File: config.mk
export PLATFORM = asap7
export DESIGN_NAME = vend_fsm_param
export DESIGN_NICKNAME = d
export VERILOG_FILES = /design/src/rtl/vend_pkg.sv /design/src/rtl/vend_coin_sel.sv /design/src/rtl/vend_fsm_param.sv
export SDC_FILE = /design/constraint.sdc
export NUM_CORES = 1
export LEC_CHECK = 0
export BUFFER_PORTS_ARGS = -buffer_cell BUFx4_ASAP7_75t_R
export CELL_PAD_IN_SITES_DETAIL_PLACEMENT = 0
export CELL_PAD_IN_SITES_GLOBAL_PLACEMENT = 1
export CORE_MARGIN = 0.5
export CORE_UTILIZATION = 45
export CORNER = WC
export CTS_BUF_LIST = BUFx8_ASAP7_75t_R
export CTS_CLUSTER_DIAMETER = 40
export DETAILED_ROUTE_END_ITERATION = 10
export GPL_ROUTABILITY_DRIVEN = 0
export PLACE_DENSITY = 0.9
export SKIP_CTS_REPAIR_TIMING = 1
export SKIP_LAST_GASP = 1
export SLEW_MARGIN = 15
export SYNTH_ARGS = -nofsm -noshare
export SYNTH_HDL_FRONTEND = slang
export SYNTH_SLANG_ARGS = --single-unit
File: constraint.sdc
# times in ps, capacitances in fF
create_clock -name clk -period 1545 [get_ports clk]
set_clock_uncertainty 10 [all_clocks]
set_input_delay 309 -clock clk [delete_from_list [all_inputs] [get_ports clk]]
set_output_delay 309 -clock clk [all_outputs]
set_load 0.5 [all_outputs]
File: src/rtl/vend_pkg.sv
// Shared types and defaults for the parametrised vending controller.
// The optional stock counter is enabled by defining VEND_STOCK_EN.
package vend_pkg;

  typedef enum logic [1:0] {
    IDLE    = 2'd0,
    COLLECT = 2'd1,
    VEND    = 2'd2,
    REFUND  = 2'd3
  } state_t;

  localparam int COIN_A = 0;
  localparam int COIN_B = 1;
  localparam int COIN_C = 2;

  localparam int DEF_CW         = 4;
  localparam int DEF_PRICE      = 5;
  localparam int DEF_VAL_A      = 1;
  localparam int DEF_VAL_B      = 2;
  localparam int DEF_VAL_C      = 5;
  localparam int DEF_STOCK_W    = 4;
  localparam int DEF_STOCK_INIT = 8;

  function automatic int max3(input int a, input int b, input int c);
    int m;
    m = (a > b) ? a : b;
    return (m > c) ? m : c;
  endfunction

endpackage

File: src/rtl/vend_coin_sel.sv
// Priority coin selector (a > b > c): reports whether a coin is offered,
// its value, and whether lower-priority coins were dropped.
module vend_coin_sel
  import vend_pkg::*;
#(
  parameter int CW    = DEF_CW,
  parameter int VAL_A = DEF_VAL_A,
  parameter int VAL_B = DEF_VAL_B,
  parameter int VAL_C = DEF_VAL_C
) (
  input  logic [2:0]    coins,
  output logic          valid,
  output logic [CW-1:0] value,
  output logic          multi
);

  localparam logic [CW-1:0] VA = CW'(VAL_A);
  localparam logic [CW-1:0] VB = CW'(VAL_B);
  localparam logic [CW-1:0] VC = CW'(VAL_C);

  // NOTE: every output gets a default first so no path through this block infers a latch.
  always_comb begin
    valid = |coins;
    value = '0;
    multi = (coins[COIN_A] & (coins[COIN_B] | coins[COIN_C])) |
            (coins[COIN_B] & coins[COIN_C]);
    if (coins[COIN_A])      value = VA;
    else if (coins[COIN_B]) value = VB;
    else if (coins[COIN_C]) value = VC;
  end

endmodule

File: src/rtl/vend_fsm_param.sv
// Vending controller: coin accumulation, one-cycle vend, change handshake.
// Define VEND_STOCK_EN to add a stock counter with restock/sold_out ports.
module vend_fsm_param
  import vend_pkg::*;
#(
  parameter int CW    = DEF_CW,
  parameter int PRICE = DEF_PRICE,
  parameter int VAL_A = DEF_VAL_A,
  parameter int VAL_B = DEF_VAL_B,
  parameter int VAL_C = DEF_VAL_C
`ifdef VEND_STOCK_EN
  ,
  parameter int STOCK_W    = DEF_STOCK_W,
  parameter int STOCK_INIT = DEF_STOCK_INIT
`endif
) (
  input  logic          clk,
  input  logic          reset,
  input  logic          coin_a,
  input  logic          coin_b,
  input  logic          coin_c,
  input  logic          cancel,
  input  logic          change_ack,
  output logic          dispense,
  output logic          change_valid,
  output logic [CW-1:0] change,
  output logic [CW-1:0] credit,
  output logic          busy,
  output logic          coin_err
`ifdef VEND_STOCK_EN
  ,
  input  logic          restock,
  output logic          sold_out
`endif
);

  if (PRICE < 1 || PRICE - 1 + max3(VAL_A, VAL_B, VAL_C) > (2 ** CW) - 1) begin : g_bad_params
    $error("vend_fsm_param: PRICE/coin values do not fit in CW bits");
  end

  localparam logic [CW:0] PRICE_W = (CW + 1)'(PRICE);

  state_t        state, state_n;
  logic [CW-1:0] credit_n;
  logic          coin_err_n;
  logic          sel_valid, sel_multi;
  logic [CW-1:0] sel_value;
  logic [CW:0]   sum;
  logic          stock_ok;

  vend_coin_sel #(
    .CW(CW), .VAL_A(VAL_A), .VAL_B(VAL_B), .VAL_C(VAL_C)
  ) u_coin_sel (
    .coins ({coin_c, coin_b, coin_a}),
    .valid (sel_valid),
    .value (sel_value),
    .multi (sel_multi)
  );

`ifdef VEND_STOCK_EN
  logic [STOCK_W-1:0] stock;

  // Restock takes precedence over the decrement on VEND entry.
  always_ff @(posedge clk or posedge reset) begin
    if (reset)                               stock <= STOCK_W'(STOCK_INIT);
    else if (restock)                        stock <= STOCK_W'(STOCK_INIT);
    else if (state_n == VEND && state != VEND) stock <= stock - 1'b1;
  end

  assign stock_ok = (stock != '0);
  assign sold_out = ~stock_ok;
`else
  assign stock_ok = 1'b1;
`endif

  // Sum is one bit wider than credit so the PRICE comparison cannot wrap.
  assign sum = {1'b0, credit} + {1'b0, sel_value};

  always_comb begin
    state_n    = state;
    credit_n   = credit;
    coin_err_n = 1'b0;
    case (state)
      IDLE, COLLECT: begin
        if (sel_valid && stock_ok) begin
          coin_err_n = sel_multi;
          if (sum >= PRICE_W) begin
            state_n  = VEND;
            credit_n = CW'(sum - PRICE_W);
          end else begin
            state_n  = COLLECT;
            credit_n = sum[CW-1:0];
          end
        end else begin
          coin_err_n = sel_valid;
          if (cancel && state == COLLECT) state_n = REFUND;
        end
      end
      VEND: begin
        coin_err_n = sel_valid;
        state_n    = (credit != '0) ? REFUND : IDLE;
      end
      REFUND: begin
        coin_err_n = sel_valid;
        if (change_ack) begin
          state_n  = IDLE;
          credit_n = '0;
        end
      end
      default: state_n = IDLE;
    endcase
  end

  // NOTE: state registers use non-blocking assignments so every flop samples pre-edge values.
  always_ff @(posedge clk or posedge reset) begin
    if (reset) begin
      state    <= IDLE;
      credit   <= '0;
      coin_err <= 1'b0;
    end else begin
      state    <= state_n;
      credit   <= credit_n;
      coin_err <= coin_err_n;
    end
  end

  assign dispense     = (state == VEND);
  assign change_valid = (state == REFUND);
  assign busy         = (state == VEND) || (state == REFUND);
  assign change       = change_valid ? credit : '0;

endmodule

Word level (Yosys, flattened, before mapping):

Cells that the tools add are included.

* flip-flop bits (word level): 7
* bits of input ports: 7
* output and inout port bits: 12
* logic and storage cells: 42

* add/subtract/negate cells: 2
* $lt $le $gt $ge: 1
* equality and inequality tests: 6
* multiplexer cells: 16
* bitwise gates (word level): 4
* reductions and logical operators: 10

Operators by type and width (count)
* $mux 4: 6
* $mux 2: 5
* $pmux 4 s2: 1
* $pmux 2 s3: 1
* $add 4x4->5: 1
* $ge 5x3->1 const B: 1
* $eq 2x2->1 const B: 2
* $ne 2x2->1 const B: 2
* $reduce_bool 4->1: 1
* $reduce_or 2->1: 2
* $sub 4x3->4 const B: 1
* $mux 3: 1
* $ne 3x3->1 const B: 1
* $reduce_and 3->1: 1
* $reduce_or 3->1: 1
* $and 1x1->1: 2
* $eq 2x1->1 const B: 1
* $logic_not 2->1: 1
* $or 1x1->1: 2
* $pmux 1 s2: 1
* $reduce_and 2->1: 1
* $reduce_bool 2->1: 1
* $logic_and 1x1->1: 1
* $logic_or 1x1->1: 1
* $mux 1: 1

Logic depth before layout (Yosys ltp):

Gate-level depths: netlist of the first run.

* depth in word-level cells: 8
* mapped depth: 10
* mapped depth without buffers: 9

Modules after synthesis:

A second synthesis of the first run with hierarchy kept.

* cell total of the unflattened synthesis: 101
* area total of the unflattened synthesis: 11.751 um2

Modules (own cells, without submodules)
* vend_fsm_param: instances 1, cells an instance 92, area each 11.022 um2, seq. area each 2.654 um2
* vend_coin_sel: instances 1, cells an instance 9, area each 0.729 um2, seq. area each 0.000 um2

Least setup slack after synthesis of the first run:

OpenSTA, ideal clock, no wires.

* path type: input-to-reg
* start: input coin_a
* end: register credit[0]
* setup time: 33.1 ps
* arrival time: 672.8 ps
* required time: 1501.9 ps
* slack: 829.1 ps
* stages: 8
* path buffers: 0
* cells stage by stage: INVx2 -> OAI21x1 -> NAND2x1 -> FAx1 -> INVx1 -> AO21x2 -> AND5x1 -> OR3x2

* word-level cells in the longest chain between the ends: 6
* elaborated cells between the ends (all ways): 10
* classes of those cells: add/sub: 2; order compare: 1; eq/ne: 1; mux: 4; reduce/logical: 2

RTL lines
* start: declaration: RTL line vend_fsm_param.sv:19 `input logic coin_a,`
* $mux 4: RTL line vend_coin_sel.sv:27 `if (coins[COIN_A]) value = VA;`
* $add 4x4->5: RTL line vend_fsm_param.sv:77 `assign sum = {1'b0, credit} + {1'b0, sel_value};`
* $sub 4x3->4 / $ge 5x3->1 (equally long branches): RTL line vend_fsm_param.sv:89, vend_fsm_param.sv:87
* $mux 4: RTL line vend_fsm_param.sv:87 `if (sum >= PRICE_W) begin`
* $mux 4: RTL line vend_fsm_param.sv:85 `if (sel_valid && stock_ok) begin`
* $pmux 4 s2: RTL line vend_fsm_param.sv:83 `case (state)`
* end signal: assignment: RTL line vend_fsm_param.sv:122 `credit <= credit_n;`
* end: declaration: RTL line vend_fsm_param.sv:27 `output logic [CW-1:0] credit,`

Several ways; a longest one is shown, not always the timed one. The select of a mux whose other input is x is not followed.
A chain may end at the register's enable or synchronous reset.

Worst setup path after layout of the first run:

Same ends and word-level chain as after synthesis.

==> results.yml, run 1 <==
power:
  power.switching_mw: 0.0166
  ir_drop_uv: 1090
  powerDensity_mw_per_mm2: 3380
  pwr-share-seq_pct: 22.9
  power.static_leakage_nw: 149
  intPower_mw: 0.0265
  p_clk_share_pct: 15.8
  p_comb_share_pct: 61.4
  p_sw_share_pct: 38.3
grt:
  grt_overflow: 0
  grt_pass1_vias: 670
  grtUsagem3_pct: 15.5
  grt-busiest-layer: "M2"
  gr-usage-m4_pct: 1.16
  grt_max_degree: 10
  grt_use_total_pct: 7.46
  use_m2_pct: 17.3
  grt_pass1_wl_um: 277
run:
  cap_violations: 0
status:
  outcome: "complete, no violations"
sta:
  finalHoldViolCount: 0
  rsz0062_at_grt: "false"
  period_share_pct: 47.6
  min_period_ps: 735
  slew_headroom_pct: 43.1
  clock.fmax_ghz: 1.36
  fin_hold_ws_ps: 101
  fin_setup_tns_ps: 0
  setup_viol: 0
  max_slew.worst_pin.slew_ps: 182
  slew_violations: 0
drt:
  routed_via_density: 5.64
  wl_per_cell_um: 1.26
  wirelength_um: 170
  firstDrtPassIters: 4
  dr.first_iter.drc_count: 14
  dr_wl_m4_um: 11
  wl_m3_um: 87
  vias: 761
  drc: 0
  ant_nets: 0
  m2_length_um: 64
yosys:
  yosysSeqAreaShare_pct: 27.8
  yosys_warnings: 1
  synth_area_per_cell_sq_um: 0.121
  synth_area_sq_um: 9.55
  synth_cell_types: 31
  ys_async_sr_fraction_pct: 100
  synth_ff_type: "DFFASRHQNx1"
  synth_seq_cells: 7
  synthCells: 79
clock_network:
  cts_tree: "done"
  htreeDepth: 1
  clock-root-buffer: "BUFx8"
  clockBufferDepth: 2
  clkSinkCount: 7
  path_clk_slew_ps: 14
  clk_latency_ps: 58
  cts_buffers: 3
cells_and_area:
  multiInputGateArea_sq_um: 5.83
  drive_gt1_share_pct: 40.8
  nets: 112
  area_delta_synth_final_pct: 33.9
  layout_common_cells: "BUFx4 (18), INVx1 (12), DFFASRHQNx1 (7), TIEHIx1 (7)"
  antenna_cells: 0
  final_common_cell: "BUFx4"
  seq_area_sq_um: 2.65
  fillers: 121
  fin_util_pct: 65.3
floorplanning:
  ioPinCount: 19
  rows: 16
  die_y_um: 5.61
  coreArea_sq_um: 19.6
  die_w_um: 5.61
  dieArea_sq_um: 31.4
  start_util_pct: 48.7
critical_path:
  critPathCaptureType: "flop"
  reg2reg_slack_ps: 990
  startpoint_type: "input port"
  rr_startpoint: "credit[0]"
  path_max_fanout: 6
  crit_arrival_ps: 753
  criticalPathCategory: "in2reg"
  critical_path_required_ps: 1563
  crit_start: "coin_a"
place:
  hpwlAfterDp_um: 137
  io_buffers: 18
worst_hold_path:
  min_path_type: "reg2reg"
  hp-start: "credit[3]"
metrics by stage:
stage | area [sq um] | cells | total power [mW] | worst slack (ps)
6_report | 12.8 | 135 | 0.0432 | 810
5_1_grt | 12.8 | 135 | 0.0450 | 798
4_1_cts | 12.8 | 135 | 0.0433 | 812
3_5_place_dp | 12.2 | 131 | 0.0364 | 752
3_3_place_gp | 12.2 | 131 | 0.0363 | 761
2_1_floorplan | 9.81 | 85 | 0.0309 | 829
routing by layer:
metal	up-vias	share of wire (%)
M1	297	-
M3	45	51
M7	-	0
M2	407	38
M5	0	2.9
M6	0	0
M4	12	6.5
critical path: stages:
cell and delay [ps]:
BUFx4 40, INVx2 21, OAI21x1 28, NAND2x1 28, FAx1 151, INVx1 32
AO21x2 51, AND5x1 64, OR3x2 27
power by group through the flow:
stage | combinational (mW) | sequential (mW) | clock (mW)
2_1_floorplan | 0.0222 | 0.00867 | 0
3_3_place_gp | 0.0263 | 0.0100 | 0
3_5_place_dp | 0.0264 | 0.0100 | 0
4_1_cts | 0.0265 | 0.00996 | 0.00688
5_1_grt | 0.0277 | 0.0102 | 0.00710
6_report | 0.0265 | 0.00988 | 0.00681
layout make-up:
class	count	area share [%]
multi-input combinational	53	45.6
sequential	7	20.8
timing repair buffer	18	14.4
tap	32	7.30
inverter	14	5.13
clock buffer	3	4.10
tie	7	2.39
clock inverter	1	0.342
state kept, by name, indices dropped and copies added, names as in the netlist:
name,count
credit,4
state,2
coin_err,1
kinds of logic (layout without fill, tap and decap cells):
group	after synthesis	count (layout)	synth area share, %
fa+ha+maj	3	3	4.89
other cells	1	7	0.458
xor+xnor	4	4	6.87
simple gates	28	28	27.8
flops	7	7	27.8
buf+inv	18	36	10.7
compound gates	18	18	21.5
final timing paths:
path,to,cells past startpoint
min,credit[3],1
max reg2reg,credit[0],7
min reg2reg,credit[3],1
max in group asynchronous,credit[3],2
min in group asynchronous,state[1],2
max,credit[0],9
Yosys cell counts (2+ instances only):
| master | count | share of area (%) |
|---|---|---|
| AND2x2 | 2 | 1.8 |
| AND5x1 | 2 | 2.4 |
| OR2x2 | 5 | 4.6 |
| BUFx2 | 3 | 2.3 |
| NOR2x1 | 4 | 3.7 |
| NAND2x1 | 4 | 3.7 |
| INVx2 | 3 | 1.8 |
| OA21x2 | 2 | 2.1 |
| OAI21x1 | 4 | 4.9 |
| INVx1 | 11 | 5.0 |
| OR3x1 | 4 | 3.7 |
| XNOR2x2 | 2 | 3.4 |
| AO21x1 | 5 | 4.6 |
| DFFASRHQNx1 | 7 | 28 |
| AND3x1 | 4 | 3.7 |
| MAJx2 | 2 | 2.7 |
Note: power is estimated with default switching activity, not from simulation.
==> run 2, diff against run 1 <==
--- a/config.mk
+++ b/config.mk
@@ -5,17 +5,19 @@
 export SDC_FILE = /design/constraint.sdc
 export NUM_CORES = 1
 export LEC_CHECK = 0
+export ABC_AREA = 1
 export BUFFER_PORTS_ARGS = -buffer_cell BUFx4_ASAP7_75t_R
 export CELL_PAD_IN_SITES_DETAIL_PLACEMENT = 0
 export CELL_PAD_IN_SITES_GLOBAL_PLACEMENT = 1
+export CORE_ASPECT_RATIO = 0.7
 export CORE_MARGIN = 0.5
-export CORE_UTILIZATION = 45
+export CORE_UTILIZATION = 44
 export CORNER = WC
 export CTS_BUF_LIST = BUFx8_ASAP7_75t_R
 export CTS_CLUSTER_DIAMETER = 40
 export DETAILED_ROUTE_END_ITERATION = 10
 export GPL_ROUTABILITY_DRIVEN = 0
-export PLACE_DENSITY = 0.9
+export PLACE_DENSITY = 0.85
 export SKIP_CTS_REPAIR_TIMING = 1
 export SKIP_LAST_GASP = 1
 export SLEW_MARGIN = 15
==> constraint.sdc (replaced) <==
# times in ps, capacitances in fF
create_clock -name clk -period 720 [get_ports clk]
set_clock_uncertainty 10 [all_clocks]
set_input_delay 144 -clock clk [delete_from_list [all_inputs] [get_ports clk]]
set_output_delay 144 -clock clk [all_outputs]
set_load 0.5 [all_outputs]
==> results.yml, run 2 <==
yosys:
  synth_cell_types: 28
  synth_area_sq_um: 12.1
  synth_seq_cells: 7
  yosys_warnings: 1
  netlist.area_leader.share_pct: 21.9
  yosysTopAreaCell: "DFFASRHQNx1"
  ys_top_cells_by_count: "INVx1 (14), NAND2x1 (12), AOI21x1 (11)"
  synth_ff_type: "DFFASRHQNx1"
  synthCells: 101
  post-synth-top-count-cell: "INVx1"
  yosys-top-cells-area: "DFFASRHQNx1 (22%), AOI21x1 (11%), OAI21x1 (9.6%)"
  yosysSeqAreaShare_pct: 21.9
  synth_area_per_cell_sq_um: 0.120
  ys_async_sr_fraction_pct: 100
power:
  intPower_mw: 0.0512
  power.static_leakage_nw: 169
  p_sw_share_pct: 46.5
  p_comb_share_pct: 62.8
  powerDensity_mw_per_mm2: 6300
  ir_drop_uv: 1410
  power.switching_mw: 0.0446
  p_clk_share_pct: 15.5
  pwr-share-seq_pct: 21.7
cells_and_area:
  antenna_cells: 0
  fin_util_pct: 56.7
  nets: 134
  fillers: 159
  seq_area_sq_um: 2.65
  area_delta_synth_final_pct: 25.6
  drive_gt1_share_pct: 35.2
  top_regs: "credit x4, state x2, coin_err x1"
  final_common_cell: "BUFx4"
  multiInputGateArea_sq_um: 7.73
  layout_common_cells: "BUFx4 (18), INVx1 (15), NAND2x1 (12)"
  largest_reg_flops: 4
  largest_register: "credit"
floorplanning:
  die_y_um: 5.39
  die_w_um: 7.27
  coreArea_sq_um: 26.8
  start_util_pct: 45.2
  rows: 16
  dieArea_sq_um: 39.2
  ioPinCount: 19
drt:
  drc: 0
  wirelength_um: 220
  ant_nets: 0
  wl_per_cell_um: 1.40
  m2_length_um: 93
  firstDrtPassIters: 2
  vias: 902
  dr_wl_m4_um: 20
  routed_via_density: 5.75
  wl_m3_um: 100
  dr.first_iter.drc_count: 42
grt:
  grt_overflow: 0
  grt_max_degree: 8
  grt_pass1_vias: 844
  grt_pass1_wl_um: 387
  grt_use_total_pct: 8.33
sta:
  fin_setup_tns_ps: 0
  slew_violations: 0
  rsz0062_at_grt: "false"
  clock.fmax_ghz: 1.71
  slew_headroom_pct: 47.4
  setup_viol: 0
  finalHoldViolCount: 0
  max_slew.worst_pin.slew_ps: 168
  min_period_ps: 584
  worst_slack_ps: 136
  period_share_pct: 81.0
clock_network:
  cts_buffers: 3
  htreeDepth: 1
  path_clk_slew_ps: 15
  clk_latency_ps: 59
  cts_tree: "done"
  clockBufferDepth: 2
  clock-root-buffer: "BUFx8"
  clkSinkCount: 7
critical_path:
  startpoint_type: "input port"
  crit_arrival_ps: 601
  criticalPathCategory: "in2reg"
  critical_path_required_ps: 738
  reg2regPathDepth: 9
  critPathCaptureType: "flop"
  max_stage_delay_ps: 130
  slowest_stage: "FAx1"
  crit_top_cell: "OAI21x1"
  path_cells: "BUFx4 > INVx2 > OAI21x1 > NAND2x2 > FAx1 > AOI21x1 > INVx2 > OAI21x1 > AOI21x1 > OAI21x1 > NAND2x2"
  path_max_fanout: 5
status:
  outcome: "complete, no violations"
run:
  cap_violations: 0
place:
  hpwlAfterDp_um: 193
  io_buffers: 18
  dp_slack_ps: 74.6
worst_hold_path:
  min_path_type: "reg2reg"
  whs_path_depth: 1
run 2: cell types whose count changed after synthesis, moves of 4 or more:
cell     change
OR2x2        -5
NAND2x1      +8
INVx2        +4
NAND3x1      +4
AO21x1       -4
OAI21x1      +6
AOI21x1     +10
AND2x2       +4
OR3x1        -4
run 2: path summary, 6_finish.rpt:
path,end,startpoint,slack [ps]
worst min-delay path,state[0],state[0],92
min in group asynchronous,credit[0],reset,110
worst max register to register,credit[0],credit[0],168
worst max-delay path,credit[0],coin_a,136
worst min register to register,state[0],state[0],92
max in group asynchronous,credit[2],reset,569
run 2: layer usage:
metal / vias to the layer above / part of all wire, % / global-route usage (%)
M7: - / 0 / 0
M6: 0 / 0 / 0
M5: 0 / 2.7 / 2.40
M4: 11 / 9.1 / 3.01
M3: 52 / 45 / 15.7
M2: 484 / 42 / 19.7
M1: 355 / - / -
run 2: worst max-delay path: cells and delay by family:
kind | cells | cell delay, ps
buf+inv | 3 | 96
fa+ha+maj | 1 | 130
simple gates | 2 | 53
compound gates | 5 | 175
run 2: layout make-up:
class | instances | area share [%]
multi-input cells | 66 | 50.8
flip-flops and latches | 7 | 17.4
repair buffers | 18 | 12.1
inverters | 23 | 7.85
well taps | 32 | 6.13
clock buffers | 3 | 3.45
tie cells | 7 | 2.01
clock inverters | 1 | 0.287
run 2: power by group through the flow:
stage	Combinational (mW)	Sequential (mW)	Clock [mW]
after CTS	0.0606	0.0208	0.0150
after global placement	0.0598	0.0210	0
after detailed placement	0.0604	0.0210	0
after global routing	0.0639	0.0212	0.0154
after floorplan	0.0514	0.0176	0
final	0.0602	0.0208	0.0149
run 2: logic make-up after synthesis:
kind of cell / after synthesis / synth area share (%)
compound gates: 27 / 26.4
fa+ha+maj: 2 / 2.77
buf+inv: 27 / 14.0
flops: 7 / 21.9
other cells: 1 / 0.361
simple gates: 37 / 34.7
run 2: per-stage QoR:
step / hold WS (ps) / power [mW] / instances / cell area [sq um]
detailed placement: 91.7 / 0.0814 / 153 / 14.7
global placement: 90.3 / 0.0808 / 153 / 14.7
CTS: 92.2 / 0.0964 / 157 / 15.2
global route: 96.2 / 0.101 / 157 / 15.2
floorplan: 84.5 / 0.0689 / 107 / 12.4
finish: 91.5 / 0.0959 / 157 / 15.2
==> run 3, diff against run 2 <==
--- a/config.mk
+++ b/config.mk
@@ -5,13 +5,12 @@
 export SDC_FILE = /design/constraint.sdc
 export NUM_CORES = 1
 export LEC_CHECK = 0
-export ABC_AREA = 1
+export ABC_AREA = 0
 export BUFFER_PORTS_ARGS = -buffer_cell BUFx4_ASAP7_75t_R
 export CELL_PAD_IN_SITES_DETAIL_PLACEMENT = 0
 export CELL_PAD_IN_SITES_GLOBAL_PLACEMENT = 1
-export CORE_ASPECT_RATIO = 0.7
 export CORE_MARGIN = 0.5
-export CORE_UTILIZATION = 44
+export CORE_UTILIZATION = 42
 export CORNER = WC
 export CTS_BUF_LIST = BUFx8_ASAP7_75t_R
 export CTS_CLUSTER_DIAMETER = 40
==> constraint.sdc (replaced) <==
# times in ps, capacitances in fF
create_clock -name clk -period 575 [get_ports clk]
set_clock_uncertainty 10 [all_clocks]
set_input_delay 115 -clock clk [delete_from_list [all_inputs] [get_ports clk]]
set_output_delay 115 -clock clk [all_outputs]
set_load 0.5 [all_outputs]
==> results.yml, run 3 (synthesized netlist as in run 1, its figures left out) <==
cells_and_area:
  drive_gt1_share_pct: 41.9
  area_delta_synth_final_pct: 36.0
  antenna_cells: 0
  largest_reg_flops: 4
  nets: 114
  largest_register: "credit"
  top_regs: "credit x4, state x2, coin_err x1"
  final_common_cell: "BUFx4"
  layout_common_cells: "BUFx4 (18), INVx1 (12), DFFASRHQNx1 (7), TIEHIx1 (7)"
clock_network:
  clk_latency_ps: 58
  cts_tree: "done"
  clock-root-buffer: "BUFx8"
  clockBufferDepth: 2
  cts_buffers: 3
  clkSinkCount: 7
  htreeDepth: 1
  path_clk_slew_ps: 14
grt:
  grt_pass1_vias: 731
  grt_use_total_pct: 7.09
  grt_max_degree: 10
  grt_pass1_wl_um: 303
  grt_overflow: 0
power:
  p_sw_share_pct: 38.0
  powerDensity_mw_per_mm2: 9030
  power.switching_mw: 0.0446
  intPower_mw: 0.0726
  power.static_leakage_nw: 150
  pwr-share-seq_pct: 21.9
  p_total_mw: 0.117
  p_clk_share_pct: 15.6
  p_comb_share_pct: 62.5
  ir_drop_uv: 2970
critical_path:
  critPathCaptureType: "flop"
  reg2reg_slack_ps: 108
  reg2regPathDepth: 8
  crit_start: "coin_a"
  path_max_fanout: 6
  critical_path_required_ps: 593
  crit_arrival_ps: 508
  r2r-end: "credit[0]"
  startpoint_type: "input port"
  rr_startpoint: "credit[0]"
  criticalPathCategory: "in2reg"
  cp-endpoint: "credit[0]"
place:
  dp_slack_ps: 24.5
  hpwlAfterDp_um: 136
  io_buffers: 18
sta:
  clock.fmax_ghz: 2.04
  slew_headroom_pct: 60.9
  fin_setup_tns_ps: 0
  finalHoldViolCount: 0
  period_share_pct: 85.2
  min_period_ps: 490
  slew_violations: 0
  worst_slack_ps: 85.2
  rsz0062_at_grt: "false"
  max_slew.worst_pin.slew_ps: 125
  setup_viol: 0
floorplanning:
  die_y_um: 5.77
  dieArea_sq_um: 33.3
  start_util_pct: 44.3
  rows: 17
  die_w_um: 5.77
  ioPinCount: 19
  coreArea_sq_um: 21.6
status:
  outcome: "complete, no violations"
drt:
  wl_per_cell_um: 1.20
  m2_length_um: 66
  wl_m3_um: 84
  routed_via_density: 5.47
  highest_layer: "M5"
  firstDrtPassIters: 2
  dr_wl_m4_um: 10
  ant_nets: 0
  dr.first_iter.drc_count: 3
  drc: 0
  wirelength_um: 167
  vias: 761
run:
  cap_violations: 0
worst_hold_path:
  min_path_type: "in2async"
run 3: per-layer routing:
metal / GRT usage [%] / vias up
M7: 0 / -
M6: 0 / 0
M5: 3.52 / 0
M4: 1.64 / 12
M3: 13.2 / 37
M2: 16.6 / 411
M1: - / 301
run 3: power groups by stage:
stage / combinational (mW) / clock (mW) / sequential, mW
2_1_floorplan: 0.0595 / 0 / 0.0233
5_1_grt: 0.0771 / 0.0190 / 0.0265
6_report: 0.0733 / 0.0183 / 0.0257
3_5_place_dp: 0.0733 / 0 / 0.0261
4_1_cts: 0.0735 / 0.0184 / 0.0259
3_3_place_gp: 0.0733 / 0 / 0.0260
run 3: through the flow:
stage	hold WS (ps)	cells	instance area (sq um)	utilization, %
after floorplan	90.3	85	9.81	-
after CTS	78.8	139	13.0	60.2
after global placement	98.2	135	12.4	57.6
after global routing	80.1	139	13.0	60.2
final	78.2	139	13.0	60.2
after detailed placement	101	135	12.4	57.6
run 3: worst max-delay path, cell delays in order:
cell,delay [ps]
BUFx4,40
INVx2,21
OAI21x1,28
NAND2x1,28
FAx1,33
XOR2x2,63
XNOR2x1,39
AO21x2,48
AND5x1,65
OR3x2,27
run 3: final cells by class:
cell class / instances / area (sq um)
Tie cell: 7 / 0.306
Timing Repair Buffer: 20 / 1.98
Clock buffer: 3 / 0.525
Sequential cell: 7 / 2.65
Tap cell: 34 / 0.991
Multi-Input combinational cell: 53 / 5.83
Fill cell: 125 / 8.57
Inverter: 14 / 0.656
Clock inverter: 1 / 0.0437
run 3: worst min path at each step:
stage	slack, ps	endpoint	depth (start not counted)	from
after floorplan	90	credit[3]	1	credit[3]
after detailed placement	101	credit[3]	1	credit[3]
after global routing	80	credit[0]	2	reset
final	78	state[0]	2	reset
after global placement	98	credit[3]	1	credit[3]
after CTS	79	state[0]	2	reset
